## config.mk

```make
export PLATFORM = ihp-sg13g2
export DESIGN_NAME = width_conv_fifo
export DESIGN_NICKNAME = d
export VERILOG_FILES = /design/src/rtl/width_conv_fifo_pkg.sv /design/src/rtl/sync_fifo_mem.sv /design/src/rtl/width_conv_fifo.sv
export SDC_FILE = /design/constraint.sdc
export NUM_CORES = 1
export LEC_CHECK = 0
export ABC_AREA = 1
export BUFFER_PORTS_ARGS = -buffer_cell sg13g2_buf_2
export CORE_MARGIN = 30
export CORE_UTILIZATION = 52
export CTS_CLUSTER_DIAMETER = 50
export DETAILED_ROUTE_END_ITERATION = 6
export GPL_TIMING_DRIVEN = 1
export PLACE_DENSITY = 0.75
export SYNTH_ARGS = -nofsm -noshare
export SYNTH_HDL_FRONTEND = slang
export SYNTH_SLANG_ARGS = --single-unit
```

## constraint.sdc

```tcl
create_clock -name clk -period 3.1 [get_ports clk]
set_input_delay 0.775 -clock clk [delete_from_list [all_inputs] [get_ports clk]]
set_output_delay 0.775 -clock clk [all_outputs]
set_load 0.02 [all_outputs]
```

## src/rtl/width_conv_fifo_pkg.sv

```systemverilog
// Shared definitions for width-converting NoC interface blocks: conversion
// mode, width/ratio derivation and saturating statistics counter helper.
package width_conv_fifo_pkg;

    typedef enum logic [1:0] {
        MODE_PASS   = 2'd0,
        MODE_EXPAND = 2'd1,
        MODE_SHRINK = 2'd2
    } conv_mode_e;

    localparam logic [31:0] CNT_MAX = 32'hFFFF_FFFF;

    function automatic int unsigned wide_width(input int unsigned in_w, input int unsigned out_w);
        return (in_w > out_w) ? in_w : out_w;
    endfunction

    function automatic int unsigned conv_ratio(input int unsigned in_w, input int unsigned out_w);
        return (in_w > out_w) ? (in_w / out_w) : (out_w / in_w);
    endfunction

    function automatic conv_mode_e conv_mode(input int unsigned in_w, input int unsigned out_w);
        return (out_w > in_w) ? MODE_EXPAND : ((in_w > out_w) ? MODE_SHRINK : MODE_PASS);
    endfunction

    // Index width for a counter over n states; never zero so ratio 1 still builds.
    function automatic int unsigned idx_bits(input int unsigned n);
        return (n > 1) ? $clog2(n) : 1;
    endfunction

    function automatic logic [31:0] sat_inc(input logic [31:0] v, input logic en);
        return (en && (v != CNT_MAX)) ? (v + 32'd1) : v;
    endfunction

endpackage

```

## src/rtl/sync_fifo_mem.sv

```systemverilog
// WIDTH x 2**ADDR_BITS storage with one write port and a registered read port;
// a same-address write is forwarded so a read of an empty FIFO sees the new word.
module sync_fifo_mem
    import width_conv_fifo_pkg::*;
#(
    parameter int WIDTH     = 32,
    parameter int ADDR_BITS = 5
) (
    input  logic                 clk,
    input  logic                 reset,
    input  logic                 wr_en,
    input  logic [ADDR_BITS-1:0] wr_addr,
    input  logic [WIDTH-1:0]     wr_data,
    input  logic                 rd_en,
    input  logic [ADDR_BITS-1:0] rd_addr,
    output logic [WIDTH-1:0]     rd_data
);

    localparam int DEPTH = 1 << ADDR_BITS;

    logic [WIDTH-1:0] mem_q [DEPTH];
    logic [WIDTH-1:0] rd_data_q;
    logic [WIDTH-1:0] rd_data_d;

    // Storage array write port; contents need no reset since pointers gate validity.
    always_ff @(posedge clk) begin
        if (wr_en) begin
            mem_q[wr_addr] <= wr_data;
        end
    end

    // Read data selection with write-through for the empty case.
    always_comb begin
        rd_data_d = rd_data_q;
        if (rd_en) begin
            rd_data_d = (wr_en && (wr_addr == rd_addr)) ? wr_data : mem_q[rd_addr];
        end else begin
            rd_data_d = rd_data_q;
        end
    end

    // Read data register.
    always_ff @(posedge clk) begin
        if (reset) begin
            rd_data_q <= {WIDTH{1'b0}};
        end else begin
            rd_data_q <= rd_data_d;
        end
    end

    assign rd_data = rd_data_q;

endmodule

```

## src/rtl/width_conv_fifo.sv

```systemverilog
// Width-converting FIFO: packs narrow input words (EXPAND), splits wide stored
// words into output slices (SHRINK) or passes through, with statistics counters.
module width_conv_fifo
    import width_conv_fifo_pkg::*;
#(
    parameter int IN_WIDTH  = 32,
    parameter int OUT_WIDTH = 32,
    parameter int ADDR_BITS = 5
) (
    input  logic                 clk,
    input  logic                 reset,
    input  logic [IN_WIDTH-1:0]  d_a,
    input  logic                 vld_a,
    output logic                 rdy_a,
    output logic [OUT_WIDTH-1:0] d_b,
    output logic                 vld_b,
    input  logic                 rdy_b,
    input  logic                 is_done_mode_user,
    output logic [31:0]          full_cnt,
    output logic [31:0]          empty_cnt,
    output logic [31:0]          read_cnt,
    output logic [ADDR_BITS:0]   occupancy
);

    localparam int         WIDE      = int'(wide_width(IN_WIDTH, OUT_WIDTH));
    localparam int         RATIO     = int'(conv_ratio(IN_WIDTH, OUT_WIDTH));
    localparam conv_mode_e MODE      = conv_mode(IN_WIDTH, OUT_WIDTH);
    localparam int         IN_RATIO  = (MODE == MODE_EXPAND) ? RATIO : 1;
    localparam int         OUT_RATIO = (MODE == MODE_SHRINK) ? RATIO : 1;
    localparam int         PW        = int'(idx_bits(IN_RATIO));
    localparam int         SW        = int'(idx_bits(OUT_RATIO));

    localparam logic [PW-1:0]        PACK_LAST  = PW'(IN_RATIO - 1);
    localparam logic [PW-1:0]        PACK_ONE   = PW'(1);
    localparam logic [SW-1:0]        SLICE_LAST = SW'(OUT_RATIO - 1);
    localparam logic [SW-1:0]        SLICE_ONE  = SW'(1);
    localparam logic [ADDR_BITS-1:0] PTR_ONE    = ADDR_BITS'(1);
    localparam logic [ADDR_BITS:0]   OCC_ONE    = {{ADDR_BITS{1'b0}}, 1'b1};
    localparam logic [ADDR_BITS:0]   OCC_ZERO   = {(ADDR_BITS + 1){1'b0}};
    localparam logic [ADDR_BITS:0]   OCC_FULL   = {1'b1, {ADDR_BITS{1'b0}}};

    logic [PW-1:0]        pack_cnt_q, pack_cnt_d;
    logic [WIDE-1:0]      pack_q, pack_d;
    logic [ADDR_BITS-1:0] wr_ptr_q, wr_ptr_d, rd_ptr_q, rd_ptr_d;
    logic [ADDR_BITS:0]   occ_q, occ_d;
    logic                 out_vld_q, out_vld_d;
    logic [SW-1:0]        slice_q, slice_d;
    logic [31:0]          full_cnt_q, full_cnt_d, empty_cnt_q, empty_cnt_d, read_cnt_q, read_cnt_d;

    logic                 rdy_a_s, acc_a_s, xfer_b_s, wr_en_s, rd_en_s, load_s;
    logic [WIDE-1:0]      wr_data_s, rd_data_s;
    logic [OUT_WIDTH-1:0] d_b_s;

    // Input side: merge the incoming word into the packer at the current slot.
    always_comb begin
        rdy_a_s   = (occ_q != OCC_FULL);
        acc_a_s   = vld_a && rdy_a_s;
        wr_data_s = pack_q;
        for (int i = 0; i < IN_RATIO; i++) begin
            wr_data_s[i*IN_WIDTH +: IN_WIDTH] = (pack_cnt_q == PW'(i)) ? d_a : pack_q[i*IN_WIDTH +: IN_WIDTH];
        end
        wr_en_s    = acc_a_s && (pack_cnt_q == PACK_LAST);
        pack_cnt_d = pack_cnt_q;
        pack_d     = pack_q;
        if (wr_en_s) begin
            pack_cnt_d = {PW{1'b0}};
            pack_d     = {WIDE{1'b0}};
        end else if (acc_a_s) begin
            pack_cnt_d = pack_cnt_q + PACK_ONE;
            pack_d     = wr_data_s;
        end else begin
            pack_cnt_d = pack_cnt_q;
            pack_d     = pack_q;
        end
    end

    // Output stage reloads when idle or on its last slice; a write into an
    // empty store is read in the same cycle through the memory forwarding path.
    always_comb begin
        xfer_b_s  = out_vld_q && rdy_b;
        load_s    = !out_vld_q || (xfer_b_s && (slice_q == SLICE_LAST));
        rd_en_s   = load_s && ((occ_q != OCC_ZERO) || wr_en_s);
        out_vld_d = out_vld_q;
        slice_d   = slice_q;
        if (load_s) begin
            out_vld_d = rd_en_s;
            slice_d   = {SW{1'b0}};
        end else if (xfer_b_s) begin
            slice_d = slice_q + SLICE_ONE;
        end else begin
            slice_d = slice_q;
        end
        wr_ptr_d = wr_en_s ? (wr_ptr_q + PTR_ONE) : wr_ptr_q;
        rd_ptr_d = rd_en_s ? (rd_ptr_q + PTR_ONE) : rd_ptr_q;
        case ({wr_en_s, rd_en_s})
            2'b10:   occ_d = occ_q + OCC_ONE;
            2'b01:   occ_d = occ_q - OCC_ONE;
            default: occ_d = occ_q;
        endcase
    end

    // Output slice selection, least-significant slice first.
    always_comb begin
        d_b_s = rd_data_s[OUT_WIDTH-1:0];
        for (int i = 0; i < OUT_RATIO; i++) begin
            d_b_s = (slice_q == SW'(i)) ? rd_data_s[i*OUT_WIDTH +: OUT_WIDTH] : d_b_s;
        end
    end

    // Statistics counters: saturating, frozen while the user done mode is set.
    always_comb begin
        full_cnt_d  = sat_inc(full_cnt_q,  vld_a && !rdy_a_s && !is_done_mode_user);
        empty_cnt_d = sat_inc(empty_cnt_q, rdy_b && !out_vld_q && !is_done_mode_user);
        read_cnt_d  = sat_inc(read_cnt_q,  xfer_b_s && !is_done_mode_user);
    end

    // State registers.
    always_ff @(posedge clk) begin
        if (reset) begin
            pack_cnt_q  <= {PW{1'b0}};
            pack_q      <= {WIDE{1'b0}};
            wr_ptr_q    <= {ADDR_BITS{1'b0}};
            rd_ptr_q    <= {ADDR_BITS{1'b0}};
            occ_q       <= OCC_ZERO;
            out_vld_q   <= 1'b0;
            slice_q     <= {SW{1'b0}};
            full_cnt_q  <= 32'd0;
            empty_cnt_q <= 32'd0;
            read_cnt_q  <= 32'd0;
        end else begin
            pack_cnt_q  <= pack_cnt_d;
            pack_q      <= pack_d;
            wr_ptr_q    <= wr_ptr_d;
            rd_ptr_q    <= rd_ptr_d;
            occ_q       <= occ_d;
            out_vld_q   <= out_vld_d;
            slice_q     <= slice_d;
            full_cnt_q  <= full_cnt_d;
            empty_cnt_q <= empty_cnt_d;
            read_cnt_q  <= read_cnt_d;
        end
    end

    sync_fifo_mem #(
        .WIDTH     (WIDE),
        .ADDR_BITS (ADDR_BITS)
    ) u_mem (
        .clk     (clk),
        .reset   (reset),
        .wr_en   (wr_en_s),
        .wr_addr (wr_ptr_q),
        .wr_data (wr_data_s),
        .rd_en   (rd_en_s),
        .rd_addr (rd_ptr_q),
        .rd_data (rd_data_s)
    );

    assign rdy_a     = rdy_a_s;
    assign d_b       = d_b_s;
    assign vld_b     = out_vld_q;
    assign occupancy = occ_q;
    assign full_cnt  = full_cnt_q;
    assign empty_cnt = empty_cnt_q;
    assign read_cnt  = read_cnt_q;

endmodule

```

==> impl_metrics.ini, run 1 <==
[status]
violations = max-fanout violations
run_status = finished, violations left

[pwr]
design_power_total_mw = 47.5
p_per_area_nw_per_um2 = 368
worst_voltage_drop_across_the_vdd_grid_uv = 18300
power.leakage_nw = 5210

[clocking]
clk-insertion-delay-late_ps = 420
clock_transition_at_path_regs_ps = 20
cts_inserted_buffers = 226
ctsRootBufferMaster = sg13g2_buf_16
post_cts_hold_buffer_count = 0
tritoncts = built
clkSinkCount = 1203
htree_num_levels = 5
cts-root-to-sink-buffers = 4

[cells_and_area]
layout.cells.non_filler = 8579
multi_input_logic_area_um2 = 39500
fin_area_um2 = 129000
layout.cells.most_common = sg13g2_nand2_1
final_layout_size_suffix_gt1_share_pct = 7.69
area.sequential_um2 = 58900
layout.filler_cells = 9805
layout-area-overhead-vs-synth_pct = 23.6
postLayoutCoreUtil_pct = 64.6
layout_common_cells = 1,340 x sg13g2_nand2_1, 1,203 x sg13g2_dfrbpq_1, 1,203 x sg13g2_tiehi
nNetsFinal = 8500

[drt]
drtAntennaViolNets = 0
dr_total_vias = 52200
avgRoutedWirePerCell_um = 29.4
drt-total-wl_mm = 252
route.layer.metal2.wl_mm = 126
metal3WireLength_mm = 108
drc = 0
metal4WireLength_mm = 18.6
firstDrtPassIters = 5
detailedRoute.firstIterationViolations = 3443
viasPerCell = 6.09

[die]
core_region_area_um2 = 200000
floorplan.rows = 118
dieHeight_um = 508
pin_count = 173
taps = 0
horizontal_extent_of_the_die_um = 508
fp.dieArea_um2 = 258000
initial_cell_density_of_the_core_pct = 52.3

[timing]
max_fanout_violation_count = 1
max_slew.worst_pin.slew_ps = 643
finalSetupViolations = 0
achievable-frequency_mhz = 352
slew_headroom_pct = 74.3
finalHoldViolCount = 0
report.final.slew_viol_count = 0
setup_slack_ps = 263
whs_ps = 284
fin_setup_tns_ps = 0
finClkSkew_ps = 14.3
post-route-min-period_ps = 2840
final_min_period_over_clock_period_pct = 91.5

[synth]
synthesis.area_um2 = 104000
synth_area_per_cell_um2 = 15.8
synth.yosys.seq_area_share_pct = 56.4
yosys_warnings = 1
synth.ff_latch_count = 1203
synth_cell_type_count = 35
postSynthCellCount = 6597

[placement]
gpl.final_weighted_congestion = 0.474
placed_cell_area_um2 = 117000
detailed_place_hpwl_mm = 190
detailedPlace.worstSlack_ps = 167
buffers_added_on_ports = 172
placedCellCount = 8229

[job]
maxCapViolCount = 0

[worst_hold_path]
hp-class = register to register

[setup_path]
critical_path.startpoint_type = register
critical_path_required_ps = 3410
critical_path_class = register to register
timing.critical_path.arrival_ps = 3140
crit_path_end_kind = register
worst-path-max-fanout = 8

[grt]
grt_pass1_vias = 50900
pin_count_of_the_biggest_net_entering_global_routing = 17
grt_antenna_before_repair = 3
globalRouteOverflowTotal = 0
grt_pass1_wl_mm = 376
gr-usage-all-layers_pct = 12.3
-- kinds of logic (layout without fill, tap and decap cells) --
family / after synthesis / after routing / synth area share (%)
AO/OA/AOI/OAI: 1634 / 1634 / 14.7
XOR/XNOR: 39 / 39 / 0.542
buffers and inverters: 852 / 1630 / 5.78
flip-flops: 1203 / 1203 / 56.4
multiplexers: 6 / 6 / 0.104
other: 1 / 1205 / 0.00695
AND/OR/NAND/NOR: 2862 / 2862 / 22.4
-- flip-flops by register name, indices dropped and copies added (netlist names) --
register	count
u_mem.mem_q	1024
empty_cnt	32
full_cnt	32
pack_q	32
read_cnt	32
u_mem.rd_data	32
occupancy	6
rd_ptr_q	5
wr_ptr_q	5
pack_cnt_q	1
slice_q	1
vld_b	1
-- cells in the mapped netlist --
cell	number	area (um^2)
sg13g2_xnor2_1	33	479
sg13g2_buf_1	639	4640
sg13g2_nor3_1	53	481
sg13g2_nand2b_1	455	4130
sg13g2_buf_8	6	142
sg13g2_o21ai_1	1136	10300
sg13g2_a221oi_1	40	581
sg13g2_nand2_2	17	185
sg13g2_nor2_2	15	163
sg13g2_a21o_1	38	483
sg13g2_or3_1	1	12.7
sg13g2_dfrbpq_1	1203	58900
sg13g2_nor3_2	7	114
sg13g2_nor2b_1	38	345
sg13g2_nand3_1	666	6040
sg13g2_nor2b_2	4	50.8
sg13g2_nand3b_1	7	88.9
sg13g2_nand2_1	1340	9730
sg13g2_a21oi_2	9	131
sg13g2_a21oi_1	314	2850
sg13g2_nor4_1	3	32.7
sg13g2_and2_1	5	45.4
sg13g2_buf_16	1	45.4
sg13g2_nor2_1	215	1560
sg13g2_a22oi_1	97	1050
sg13g2_inv_1	188	1020
sg13g2_mux2_1	6	109
sg13g2_nor4_2	3	65.3
sg13g2_tiehi	1	7.26
sg13g2_xor2_1	6	87.1
sg13g2_nand2b_2	2	29.0
sg13g2_buf_2	11	99.8
sg13g2_nand4_1	31	337
sg13g2_buf_4	6	87.1
sg13g2_inv_2	1	7.26
-- report_power, final --
group	internal [mW]	switching, mW
Sequential	22.9	0.496
Combinational	2.20	4.52
Clock	12.0	5.42
Total	37.1	10.4
-- layout make-up --
cell class,count,share of cell area [%]
Multi-Input combinational cell,4541,30.6
Sequential cell,1203,45.6
Timing Repair Buffer,1099,6.85
Antenna cell,2,0.00843
Clock inverter,79,0.415
Inverter,189,0.798
Clock buffer,263,8.94
Tie cell,1203,6.76
-- critical path, stage by stage (launching register included) --
cell and delay (ps):
sg13g2_dfrbpq_1 220, sg13g2_nand3_1 170, sg13g2_nor2b_2 140, sg13g2_nand4_1 140, sg13g2_buf_2 120, sg13g2_nor2_2 80
sg13g2_nand2_2 70, sg13g2_nor3_2 110, sg13g2_nand2_2 70, sg13g2_nor2_2 90, sg13g2_nand2b_2 80, sg13g2_nor3_2 120
sg13g2_nand4_1 170, sg13g2_nor2_2 110, sg13g2_nand3_1 110, sg13g2_nor2_2 90, sg13g2_nand2_2 70, sg13g2_nor2_2 70
sg13g2_nand2_2 130, sg13g2_nand2_2 150, sg13g2_buf_1 220, sg13g2_nor2b_2 60, sg13g2_nand2b_1 80, sg13g2_nor2_1 50
-- per-layer routing --
layer	vias to the layer above	share of wire [%]	global-route usage, %
Metal5	-	0.067	0
Metal4	19	7.4	0.959
Metal3	2082	43	19.2
Metal2	24400	50	30.0
Metal1	25700	-	-
-- worst paths after layout --
kind                           start  slack [ps]                 end  depth (start not counted)
hold / removal    u_mem.mem_q[1][10]         280  u_mem.mem_q[1][10]                          2
hold reg to reg   u_mem.mem_q[1][10]         280  u_mem.mem_q[1][10]                          2
setup / recovery         full_cnt[0]         260        full_cnt[22]                         23
setup reg to reg         full_cnt[0]         260        full_cnt[22]                         23
-- timing repair --
item / CTS / global route
endpoints found under the setup margin: 0 / 27
setup buffers: 0 / 6
resized for setup: 0 / 1
Power figures use the tool's default switching activity.
==> run 2: changes to the inputs <==
--- a/config.mk
+++ b/config.mk
@@ -15,4 +15,5 @@
 export PLACE_DENSITY = 0.75
 export SYNTH_ARGS = -nofsm -noshare
 export SYNTH_HDL_FRONTEND = slang
+export SYNTH_HIERARCHICAL = 1
 export SYNTH_SLANG_ARGS = --single-unit
==> impl_metrics.ini, run 2 <==
[status]
run_status = finished, violations left
violations = max-fanout violations

[setup_path]
crit_path_end_kind = register
worst-path-max-fanout = 8
critical_path_class = register to register
timing.critical_path.arrival_ps = 3110
critical_path_required_ps = 3400
critical_path.startpoint_type = register

[timing]
max_fanout_violation_count = 1
setup_slack_ps = 284
report.final.slew_viol_count = 0
finClkSkew_ps = 13.8
slew_headroom_pct = 76.9
finalSetupViolations = 0
achievable-frequency_mhz = 355
final_min_period_over_clock_period_pct = 90.8
finalHoldViolCount = 0
max_slew.worst_pin.slew_ps = 578
post-route-min-period_ps = 2820

[pwr]
power.leakage_nw = 6110
p_per_area_nw_per_um2 = 358
worst_voltage_drop_across_the_vdd_grid_uv = 22000
design_power_total_mw = 47.2

[clocking]
ctsRootBufferMaster = sg13g2_buf_16
clock_transition_at_path_regs_ps = 20
cts-root-to-sink-buffers = 4
tritoncts = built
post_cts_hold_buffer_count = 0
cts_inserted_buffers = 230
htree_num_levels = 5
clk-insertion-delay-late_ps = 430
clkSinkCount = 1203

[synth]
synth.yosys.seq_area_share_pct = 51.8
synth_most_common_cell = sg13g2_nand2_1
yosys_most_used_dff = sg13g2_dfrbpq_1
synth.ff_latch_count = 1203
postSynthCellCount = 6994
netlist_top_cells_count = 1,439 x sg13g2_nand2_1, 1,402 x sg13g2_o21ai_1, 1,203 x sg13g2_dfrbpq_1, 530 x sg13g2_nand3_1, 495 x sg13g2_a21oi_1
yosys.area.top_type_share_pct = 51.8
synth_cell_type_count = 34
post_synth_main_area_contributors = sg13g2_dfrbpq_1 52%, sg13g2_o21ai_1 11%, sg13g2_nand2_1 9.2%, sg13g2_buf_8 5.7%, sg13g2_nand3_1 4.2%
yosys_warnings = 4
synthesis.area_um2 = 114000
synth_area_per_cell_um2 = 16.3
synth_top_area_cell = sg13g2_dfrbpq_1

[drt]
dr_total_vias = 54100
detailedRoute.firstIterationViolations = 3680
avgRoutedWirePerCell_um = 28.0
drt-total-wl_mm = 253
drc = 0
viasPerCell = 5.98
firstDrtPassIters = 5
drtAntennaViolNets = 0

[grt]
gr-usage-all-layers_pct = 11.3
pin_count_of_the_biggest_net_entering_global_routing = 17
grt_pass1_wl_mm = 380
globalRouteOverflowTotal = 0
grt_antenna_before_repair = 8
grt_pass1_vias = 51800

[cells_and_area]
registers.top_by_ff_count = u_mem/mem_q
layout.cells.most_common = sg13g2_nand2_1
antenna_cells = 0
nNetsFinal = 8972
largest_register_ff_count = 1024
layout_common_cells = 1,439 x sg13g2_nand2_1, 1,402 x sg13g2_o21ai_1, 1,203 x sg13g2_dfrbpq_1, 1,203 x sg13g2_tiehi, 840 x sg13g2_buf_1
final_layout_size_suffix_gt1_share_pct = 8.09
layout-area-overhead-vs-synth_pct = 16.1
layout.filler_cells = 11100

[die]
core_region_area_um2 = 217000
pin_count = 173
taps = 0
fp.dieArea_um2 = 278000
floorplan.rows = 123
dieHeight_um = 528
initial_cell_density_of_the_core_pct = 52.4
horizontal_extent_of_the_die_um = 528

[placement]
detailed_place_hpwl_mm = 191
gpl.final_weighted_congestion = 0.501
detailedPlace.worstSlack_ps = 229
buffers_added_on_ports = 172

[worst_hold_path]
hp-class = register to register

[job]
maxCapViolCount = 0
## run 2: cell types whose count changed after synthesis, sizes merged, moves of 90 or more
cell | previous run | this run
inv | 189 | 484
a22oi | 97 | 7
o21ai | 1136 | 1402
nand3 | 666 | 530
nand2 | 1357 | 1487
nand2b | 457 | 199
a21oi | 323 | 551
## run 2: cells by family (layout without fill, tap and decap cells)
| group | count (synthesis) | after routing | synth area share (%) |
|---|---|---|---|
| XOR/XNOR | 57 | 57 | 0.728 |
| buffers and inverters | 1102 | 1955 | 12.6 |
| flip-flops | 1203 | 1203 | 51.8 |
| other | 2 | 1203 | 0.0128 |
| AND/OR/NAND/NOR | 2651 | 2651 | 18.7 |
| AO/OA/AOI/OAI | 1979 | 1979 | 16.1 |
## run 2: worst max-delay path: stages (launching register included)
cell,delay (ps)
sg13g2_dfrbpq_1,240
sg13g2_nand3_1,190
sg13g2_nor2b_2,100
sg13g2_nand2_2,70
sg13g2_nor2b_2,80
sg13g2_nand2_2,80
sg13g2_nor2b_2,80
sg13g2_nand2_2,70
sg13g2_nor2b_2,80
sg13g2_nand2_2,80
sg13g2_nor2b_2,80
sg13g2_nand2_2,70
sg13g2_nor2b_2,80
sg13g2_nand2_2,70
sg13g2_nor2b_2,90
sg13g2_nand2_2,80
sg13g2_nor3_2,110
sg13g2_nand3_1,130
sg13g2_nor2_2,120
sg13g2_nand3_1,120
sg13g2_nor2_2,110
sg13g2_nand2_2,120
sg13g2_nand2_2,100
sg13g2_buf_2,180
sg13g2_nand2_2,70
sg13g2_a21oi_2,70
## run 2: worst paths after layout
check	cells past startpoint	from	to	slack, ps
worst max-delay path	25	empty_cnt[0]	empty_cnt[9]	280
worst min-delay path	2	u_mem/mem_q[28][24]	u_mem/mem_q[28][24]	280
worst max register to register	25	empty_cnt[0]	empty_cnt[9]	280
worst min register to register	2	u_mem/mem_q[28][24]	u_mem/mem_q[28][24]	280
## run 2: area by class of cell
type | instances | area, um^2 | area share, %
clock inverter | 74 | 512 | 0.388
clock buffer | 271 | 11800 | 8.93
inverter | 484 | 2680 | 2.03
tie | 1203 | 8730 | 6.62
sequential | 1203 | 58900 | 44.7
timing repair buffer | 1126 | 8880 | 6.73
multi-input combinational | 4687 | 40500 | 30.7
## run 2: metrics by stage
step	cells	utilization (%)	TNS (ps)	hold slack, ps	area [um^2]
floorplan	8195	-	0	258	122000
global placement	8696	55.1	0	269	120000
detailed placement	8696	55.1	0	274	120000
CTS	9041	60.8	0	286	132000
global route	9048	60.8	-7.17	295	132000
finish	9048	60.8	0	284	132000
## run 2: repair_timing
item | CTS | global route
gates resized for setup | 0 | 1
setup buffers | 0 | 7
endpoints found under the setup margin | 0 | 52
## run 2: power breakdown
| group | total, mW | internal, mW | switching, mW |
|---|---|---|---|
| Combinational | 6.30 | 1.94 | 4.36 |
| Clock | 17.8 | 12.3 | 5.48 |
| Sequential | 23.2 | 22.7 | 0.468 |
## run 2: per-layer routing
metal   track usage, %  wire (um)  up-vias
Metal1               -          -    26800
Metal2            28.3     128000    25100
Metal3            17.4     107000     2180
Metal4           0.759      18200       36
Metal5               0        334        -
==> run 3: changes to the inputs <==
--- a/config.mk
+++ b/config.mk
@@ -9,11 +9,10 @@
 export BUFFER_PORTS_ARGS = -buffer_cell sg13g2_buf_2
 export CORE_MARGIN = 30
 export CORE_UTILIZATION = 52
-export CTS_CLUSTER_DIAMETER = 50
 export DETAILED_ROUTE_END_ITERATION = 6
 export GPL_TIMING_DRIVEN = 1
+export MAX_ROUTING_LAYER = Metal4
 export PLACE_DENSITY = 0.75
 export SYNTH_ARGS = -nofsm -noshare
 export SYNTH_HDL_FRONTEND = slang
-export SYNTH_HIERARCHICAL = 1
 export SYNTH_SLANG_ARGS = --single-unit
==> impl_metrics.ini, run 3 (synthesized netlist as in run 1, its figures left out) <==
[grt]
grt_pass1_wl_mm = 374
pin_count_of_the_biggest_net_entering_global_routing = 17
globalRouteOverflowTotal = 0
gr-usage-all-layers_pct = 16.8
grt_pass1_vias = 50900
grt_antenna_before_repair = 2

[die]
dieHeight_um = 508
taps = 0
floorplan.rows = 118
core_region_area_um2 = 200000
pin_count = 173
horizontal_extent_of_the_die_um = 508
fp.dieArea_um2 = 258000
initial_cell_density_of_the_core_pct = 52.3

[timing]
post-route-min-period_ps = 2840
report.final.slew_viol_count = 0
finClkSkew_ps = 13.6
final_min_period_over_clock_period_pct = 91.5
max_slew.worst_pin.slew_ps = 639
fin_setup_tns_ps = 0
finalHoldViolCount = 0
max_fanout_violation_count = 2
finalSetupViolations = 0
rsz0062_at_grt = true
achievable-frequency_mhz = 353
slew_headroom_pct = 74.5

[setup_path]
critical_path_class = register to register
critical_path.startpoint_type = register
worst-path-max-fanout = 6
timing.critical_path.arrival_ps = 3130
critical_path_required_ps = 3400
critical_path.max_stage_delay_ps = 310
kind_of_cell_with_the_highest_combined_delay_on_the_critical_path = simple AND/OR/NAND/NOR gates
critPathSlowestCell = sg13g2_nand4_1
crit_path_end_kind = register
crit_chain = nand3_1 > nor3_2 > nand4_1 > nor4_2 > nand2_2 > nor2_2 > nand4_1 > nor2_2 > nand2_2 > nor2_2 > nand3_1 > nor3_2 > nand3_1 > nor3_2 > nand2_1 > nand2_1 > nand2_1 > nor2_1
crit_buf_inv = 0

[placement]
placedCellCount = 8229
buffers_added_on_ports = 172
detailed_place_hpwl_mm = 190
gpl.final_weighted_congestion = 0.583

[clocking]
tritoncts = built
ctsRootBufferMaster = sg13g2_buf_16
cts_inserted_buffers = 200
clk-insertion-delay-late_ps = 420
htree_num_levels = 5
clock_transition_at_path_regs_ps = 30
clkSinkCount = 1203
post_cts_hold_buffer_count = 0
cts-root-to-sink-buffers = 4

[drt]
drc = 0
avgRoutedWirePerCell_um = 29.6
dr_total_vias = 51700
detailedRoute.firstIterationViolations = 3398
drtAntennaViolNets = 0
viasPerCell = 6.12
drt-total-wl_mm = 250
firstDrtPassIters = 6

[cells_and_area]
multi_input_logic_area_um2 = 39500
nNetsFinal = 8473
registers.top_by_ff_count = u_mem.mem_q
largest_register_ff_count = 1024
layout.cells.most_common = sg13g2_nand2_1
layout.cells.non_filler = 8445
final_layout_size_suffix_gt1_share_pct = 6.71
layout_common_cells = 1,340 x sg13g2_nand2_1, 1,203 x sg13g2_dfrbpq_1, 1,203 x sg13g2_tiehi
layout.filler_cells = 9977
area.sequential_um2 = 58900
layout-area-overhead-vs-synth_pct = 21.1

[job]
maxCapViolCount = 0

[status]
violations = max-fanout violations
run_status = finished, violations left

[worst_hold_path]
hp-class = register to register

[pwr]
worst_voltage_drop_across_the_vdd_grid_uv = 19800
power.leakage_nw = 5300
p_per_area_nw_per_um2 = 354
==> run 3: tightest hold or removal path, stage by stage, from the launching register on <==
cell	delay, ps
sg13g2_dfrbpq_1	170
sg13g2_nand2_1	40
sg13g2_o21ai_1	40
==> run 3: area by class of cell <==
| type | count | area share, % |
|---|---|---|
| flip-flops and latches | 1203 | 46.6 |
| multi-input cells | 4541 | 31.2 |
| tie cells | 1203 | 6.90 |
| clock buffers | 210 | 7.53 |
| inverters | 189 | 0.814 |
| repair buffers | 1098 | 6.98 |
| diodes | 1 | 0.00430 |
==> run 3: worst paths after layout <==
check,from,end,slack [ps],depth (start not counted)
setup / recovery,read_cnt[0],read_cnt[30],260,18
hold reg to reg,u_mem.mem_q[1][4],u_mem.mem_q[1][4],280,2
hold / removal,u_mem.mem_q[1][4],u_mem.mem_q[1][4],280,2
setup reg to reg,read_cnt[0],read_cnt[30],260,18
==> run 3: per-layer routing <==
metal	share of wire (%)	track usage (%)	vias to the layer above	wire length (um)
Metal5	0	-	-	0
Metal1	-	-	25500	-
Metal2	50	29.4	24200	124000
Metal3	43	19.2	2010	108000
Metal4	7.2	1.02	0	17900
==> run 3: per-stage QoR <==
step	setup WS [ps]	util [%]	hold slack (ps)	power (mW)	cell area, um^2
after detailed placement	167	58.6	278	30.1	117000
after global placement	279	58.6	271	29.9	117000
after global routing	-51.1	63.4	293	46.1	127000
final	265	63.4	284	44.8	127000
after floorplan	743	-	258	27.4	113000
after CTS	271	63.3	286	44.7	127000
==> run 3: timing repair <==
item                                    4_1_cts  5_1_grt
gates resized for setup                       0        1
setup buffers                                 0        5
hold endpoints to repair                      0        0
endpoints found under the setup margin        0       31
==> run 3: where the power goes <==
group,internal [mW],switching [mW]
Combinational,2.20,4.50
Clock,9.85,4.87
Sequential,22.9,0.491
